<file path="src/rtl/pipe_muldiv.sv">
// pipe_muldiv: iterative MIPS mult/multu/div/divu/mthi/mtlo unit owning HI/LO; stalls EX while busy.
// Optional MULDIV_EARLY_OUT_EN: a divide whose divisor magnitude exceeds the dividend's finishes in two cycles.
module pipe_muldiv #(
   parameter int unsigned WIDTH       = 32,
   parameter int unsigned MUL_LATENCY = 4
) (
   input  logic             clock,
   input  logic             reset,
   input  logic             start,
   input  logic [2:0]       op,
   input  logic [WIDTH-1:0] a,
   input  logic [WIDTH-1:0] b,
   input  logic             cancel,
   output logic             busy,
   output logic             done,
   output logic [WIDTH-1:0] hi,
   output logic [WIDTH-1:0] lo
);
   localparam int unsigned CNT_MAX = (WIDTH > MUL_LATENCY) ? WIDTH : MUL_LATENCY;
   localparam int unsigned CW      = (CNT_MAX > 2) ? $clog2(CNT_MAX) : 1;

   localparam logic [2:0] OP_MULT  = 3'b000;
   localparam logic [2:0] OP_MULTU = 3'b001;
   localparam logic [2:0] OP_DIV   = 3'b010;
   localparam logic [2:0] OP_DIVU  = 3'b011;
   localparam logic [2:0] OP_MTHI  = 3'b100;
   localparam logic [2:0] OP_MTLO  = 3'b101;

   typedef enum logic [1:0] {IDLE, MUL, DIV, FIX} state_t;

   state_t            state, state_nx;
   logic [CW-1:0]     cnt, cnt_nx;
   logic [WIDTH-1:0]  opa, opa_nx;
   logic [WIDTH-1:0]  opb, opb_nx;
   logic [WIDTH-1:0]  rem, rem_nx;
   logic [WIDTH-1:0]  quo, quo_nx;
   logic              sgn, sgn_nx;
   logic              qneg, qneg_nx;
   logic              rneg, rneg_nx;
   logic [WIDTH-1:0]  hi_nx, lo_nx;
   logic              step_en;

`ifdef MULDIV_EARLY_OUT_EN
   logic              early, early_nx;
   assign step_en = ~early;
`else
   assign step_en = 1'b1;
`endif

   // Operand magnitudes and signs for a divide issued this cycle
   logic              a_neg, b_neg;
   logic [WIDTH-1:0]  a_mag, b_mag;
   always_comb begin
      a_neg = (op == OP_DIV) & a[WIDTH-1];
      b_neg = (op == OP_DIV) & b[WIDTH-1];
      a_mag = a_neg ? -a : a;
      b_mag = b_neg ? -b : b;
   end

   // Full-width product; sign extension to 2*WIDTH makes the truncated product exact for both signednesses
   logic [2*WIDTH-1:0] ext_a, ext_b, prod;
   always_comb begin
      ext_a = sgn ? {{WIDTH{opa[WIDTH-1]}}, opa} : {{WIDTH{1'b0}}, opa};
      ext_b = sgn ? {{WIDTH{opb[WIDTH-1]}}, opb} : {{WIDTH{1'b0}}, opb};
      prod  = ext_a * ext_b;
   end

   // One restoring-division step: shift in the next dividend bit, subtract if it fits
   logic [WIDTH:0]   sh;
   logic             ge;
   logic [WIDTH-1:0] diff;
   always_comb begin
      sh   = {rem, quo[WIDTH-1]};
      ge   = (sh >= {1'b0, opb});
      diff = sh[WIDTH-1:0] - opb;
   end

   always_comb begin
      state_nx = state;
      cnt_nx   = cnt;
      opa_nx   = opa;
      opb_nx   = opb;
      rem_nx   = rem;
      quo_nx   = quo;
      sgn_nx   = sgn;
      qneg_nx  = qneg;
      rneg_nx  = rneg;
      hi_nx    = hi;
      lo_nx    = lo;
      done     = 1'b0;
`ifdef MULDIV_EARLY_OUT_EN
      early_nx = early;
`endif
      case (state)
         IDLE: begin
            if (start && !cancel) begin
               case (op)
                  OP_MULT, OP_MULTU: begin
                     opa_nx   = a;
                     opb_nx   = b;
                     sgn_nx   = (op == OP_MULT);
                     cnt_nx   = CW'(MUL_LATENCY - 1);
                     state_nx = MUL;
                  end
                  OP_DIV, OP_DIVU: begin
                     opb_nx   = b_mag;
                     rem_nx   = '0;
                     quo_nx   = a_mag;
                     // divide by zero keeps the all-ones quotient regardless of sign
                     qneg_nx  = (a_neg ^ b_neg) && (b != '0);
                     rneg_nx  = a_neg;
                     cnt_nx   = CW'(WIDTH - 1);
                     state_nx = DIV;
`ifdef MULDIV_EARLY_OUT_EN
                     early_nx = 1'b0;
                     if (b_mag > a_mag) begin
                        rem_nx   = a_mag;
                        quo_nx   = '0;
                        cnt_nx   = '0;
                        early_nx = 1'b1;
                     end
`endif
                  end
                  OP_MTHI: hi_nx = a;
                  OP_MTLO: lo_nx = a;
                  default: ;
               endcase
            end
         end
         MUL: begin
            if (cancel) begin
               state_nx = IDLE;
            end else if (cnt == '0) begin
               {hi_nx, lo_nx} = prod;
               done           = 1'b1;
               state_nx       = IDLE;
            end else begin
               cnt_nx = cnt - CW'(1);
            end
         end
         DIV: begin
            if (cancel) begin
               state_nx = IDLE;
            end else begin
               if (step_en) begin
                  rem_nx = ge ? diff : sh[WIDTH-1:0];
                  quo_nx = {quo[WIDTH-2:0], ge};
               end
               if (cnt == '0) state_nx = FIX;
               else           cnt_nx   = cnt - CW'(1);
            end
         end
         FIX: begin
            if (cancel) begin
               state_nx = IDLE;
            end else begin
               lo_nx    = qneg ? -quo : quo;
               hi_nx    = rneg ? -rem : rem;
               done     = 1'b1;
               state_nx = IDLE;
            end
         end
         default: state_nx = IDLE;
      endcase
   end

   always_ff @(posedge clock or posedge reset) begin
      if (reset) begin
         state <= IDLE;
         cnt   <= '0;
         opa   <= '0;
         opb   <= '0;
         rem   <= '0;
         quo   <= '0;
         sgn   <= 1'b0;
         qneg  <= 1'b0;
         rneg  <= 1'b0;
         hi    <= '0;
         lo    <= '0;
         busy  <= 1'b0;
`ifdef MULDIV_EARLY_OUT_EN
         early <= 1'b0;
`endif
      end else begin
         state <= state_nx;
         cnt   <= cnt_nx;
         opa   <= opa_nx;
         opb   <= opb_nx;
         rem   <= rem_nx;
         quo   <= quo_nx;
         sgn   <= sgn_nx;
         qneg  <= qneg_nx;
         rneg  <= rneg_nx;
         hi    <= hi_nx;
         lo    <= lo_nx;
         busy  <= (state_nx != IDLE);
`ifdef MULDIV_EARLY_OUT_EN
         early <= early_nx;
`endif
      end
   end
endmodule

</file>
<file path="config.mk">
export PLATFORM = asap7
export DESIGN_NAME = pipe_muldiv
export DESIGN_NICKNAME = d
export VERILOG_FILES = /design/src/rtl/pipe_muldiv.sv
export SDC_FILE = /design/constraint.sdc
export NUM_CORES = 2
export LEC_CHECK = 0
export BUFFER_PORTS_ARGS = -buffer_cell BUFx2_ASAP7_75t_R
export CORE_MARGIN = 3
export CORE_UTILIZATION = 56
export CORNER = TC
export DETAILED_ROUTE_END_ITERATION = 8
export PLACE_DENSITY_LB_ADDON = 0.08
export SLEW_MARGIN = 40
export SYNTH_ARGS = -nofsm -noshare
export SYNTH_HDL_FRONTEND = slang
export SYNTH_SLANG_ARGS = --single-unit
export TNS_END_PERCENT = 100
</file>
<file path="constraint.sdc">
# times in ps, capacitances in fF
create_clock -name clock -period 2700 [get_ports clock]
set_clock_uncertainty 5 [all_clocks]
set_input_delay 270 -clock clock [delete_from_list [all_inputs] [get_ports clock]]
set_output_delay 270 -clock clock [all_outputs]
set_load 1 [all_outputs]
</file>
==> impl_metrics.csv <==
group,metric,value,unit
status,status,"completed",
logic_synthesis,netlist_area,875.5,um^2
timing,relSlewSlack,0.3715,
layout,n_antenna_cell,0,
clock_tree,cts_tree,"done",
clock_tree,htree_levels,1,
clock_tree,cts_buffers,14,
grt,grt-ovfl-total,0,
detailed_routing,dr_total_vias,63653,
layout,n_fill_cell,9029,
place,io_buffers,136,
floorplanning,io_pins,137,
layout,drive_gt1_frac,0.2588,
logic_synthesis,avgSynthCellArea,0.1108,um^2
worst_setup_path,path_class,"reg2reg",
timing,rsz0062_at_grt,"false",
logic_synthesis,synth.cells.most_frequent,"INVx1, FAx1, NOR2x1",
timing,tightest_slew,201.1,ps
grt,grt_pass1_vias,57897,
logic_synthesis,synth_adder_area_share,0.3185,
logic_synthesis,yosysTopAreaCellShare,0.2886,
clock_tree,hold_buffers,0,
logic_synthesis,ys_seq_area_frac,0.08789,
detailed_routing,drc,0,
logic_synthesis,syn_inst,7903,
timing,setup_viol,0,
floorplanning,die_h,45.54,um
logic_synthesis,yosys.area_share.simple,0.1966,
logic_synthesis,synth_area_leaders,"FAx1, INVx1, NOR2x1",
detailed_routing,drtPass1Iterations,5,
layout,final_nets,9300,
grt,gr-usage-all-layers,0.1443,
floorplanning,rows,145,
logic_synthesis,synth_top_area_cell,"FAx1",
timing,fmax,634.7,MHz
clock_tree,clkLatencyLatePin,86,ps
worst_setup_path,cpPeakStageDelay,113,ps
timing,post-route-period-util,0.5835,
logic_synthesis,synth_flop_cell,"DFFASRHQNx1",
logic_synthesis,synth.most_common_cell,"INVx1",
floorplanning,chipWidth,45.54,um
logic_synthesis,yosys_warnings,1,
detailed_routing,viasPerCell,7.612,
clock_tree,clk_pin_slew,17,ps
worst_setup_path,cp.required,2769,ps
logic_synthesis,synth_cell_types,40,
worst_setup_path,start_kind,"flip-flop",
flow_run,maxCapViolCount,0,
logic_synthesis,synth_compound_area_frac,0.09787,
clock_tree,cts_setup_buffers,0,
clock_tree,cts_resized,0,
worst_setup_path,critical_path_arrival,1645,ps
place,hpwl,20070,um
worst_setup_path,crit_fanout,46,
floorplanning,start_util,0.5665,
timing,drv_slew,0,
detailed_routing,post_drt_wl_per_cell,2.991,um
logic_synthesis,synth_comb_area_leader,"adder cells",
floorplanning,coreArea,1545,um^2
timing,hold_viol_final,0,
detailed_routing,final_antenna_net_count,0,
worst_setup_path,cp-end-kind,"flip-flop",
timing,period_minus_slack,1575,ps
layout,syn_to_final_growth,3.049,%
worst_setup_path,crit_top_cell,"XNOR2x2",
worst_setup_path,critPathSlowestCell,"DFFASRHQNx1",
detailed_routing,drt_iter0_drc,1718,
detailed_routing,totalWireLength,25010,um
floorplanning,dieArea,2074,um^2
worst_hold_path,min_path_type,"reg2reg",
clock_tree,cts_buffer_depth,3,
logic_synthesis,yosys.area_share.xor_xnor,0.1491,
timing,fin_tns_setup,0,ps
grt,grt_start_max_net_pins,78,
logic_synthesis,synth-seq-cells,203,
clock_tree,cts.sinks,203,
grt,grt_pass1_wl,36440,um
place,globalplace.congestion,0.6483,
logic_synthesis,ys_async_sr_fraction,1.000,
clock_tree,clockRootBuffer,"BUFx8",
[critical path, delay by kind of cell (launching register included)]
| family | cells | cell delay (ps) |
|---|---|---|
| buffers and inverters | 7 | 253 |
| AO/OA/AOI/OAI | 1 | 25 |
| XOR/XNOR | 11 | 369 |
| AND/OR/NAND/NOR | 4 | 133 |
| flip-flops | 1 | 113 |
| adder cells (fa/ha/maj) | 9 | 629 |
[path summary, 6_finish.rpt]
kind                       startpoint  endpoint  slack [ps]  cells after the start
hold reg to reg                lo[31]    lo[31]          56                      1
max in group asynchronous       reset   opa[15]        2317                      5
setup / recovery                  sgn    hi[31]        1125                     32
setup reg to reg                  sgn    hi[31]        1125                     32
hold / removal                 lo[31]    lo[31]          56                      1
min in group asynchronous       reset    lo[18]         188                      2
[layout make-up]
type,count,area (um^2),share of cell area
Clock buffer,23,5.424,0.006012
Clock inverter,1,0.3499,0.0003878
Inverter,2314,101.3,0.1123
Multi-Input combinational cell,4972,667.2,0.7395
Sequential cell,203,76.95,0.08529
Tap cell,363,10.59,0.01173
Tie cell,203,8.879,0.009841
Timing Repair Buffer,283,31.52,0.03494
[layout by cell type, fill, tap and decap left out, drive strengths merged, types with 199 or more instances in the layout]
master	n
MAJ	199
XNOR2	548
XOR2	266
OR2	221
TIEHI	203
FA	1238
BUF	306
INV	2314
NOR2	1032
AO21	201
DFFASRHQN	203
OA21	243
AND2	200
[per-layer routing]
metal  vias to the layer above  track usage  routed length (um)
M1                       20166            -                   -
M2                       37665       0.3226                7849
M3                        5353       0.2943               12260
M4                         457      0.05916                4057
M5                          12      0.02660                 836
M6                           0            0                   4
M7                           -            0                   0
[flip-flops by register name (all words and copies together), names as in the netlist]
| signal | count |
|---|---|
| state | 2 |
| qneg | 1 |
| cnt | 5 |
| sgn | 1 |
| lo | 32 |
| rneg | 1 |
| opa | 32 |
| hi | 32 |
| rem | 32 |
| opb | 32 |
| busy | 1 |
| quo | 32 |
[per-stage QoR]
| stage | util | instance area, um^2 | std cells | worst slack, ps | hold WS [ps] |
|---|---|---|---|---|---|
| after detailed placement | 0.5760 | 890.1 | 8314 | 1085 | 55.69 |
| after CTS | 0.5797 | 895.9 | 8338 | 1077 | 55.24 |
| after global routing | 0.5838 | 902.2 | 8362 | 1069 | 56.68 |
| after floorplan | - | 884.4 | 8105 | 1282 | 51.17 |
| final | 0.5838 | 902.2 | 8362 | 1125 | 55.70 |
| after global placement | 0.5730 | 885.5 | 8292 | 1097 | 54.19 |
[kinds of logic after synthesis]
kind of cell    Yosys count
compound gates          773
xor+xnor                814
fa+ha+maj              1437
buf+inv                2727
flops                   203
other cells               1
simple gates           1948
Power is left out: the tool's default activity adds up to more than one toggle a clock period on the data nets, which glitch-free logic cannot reach.
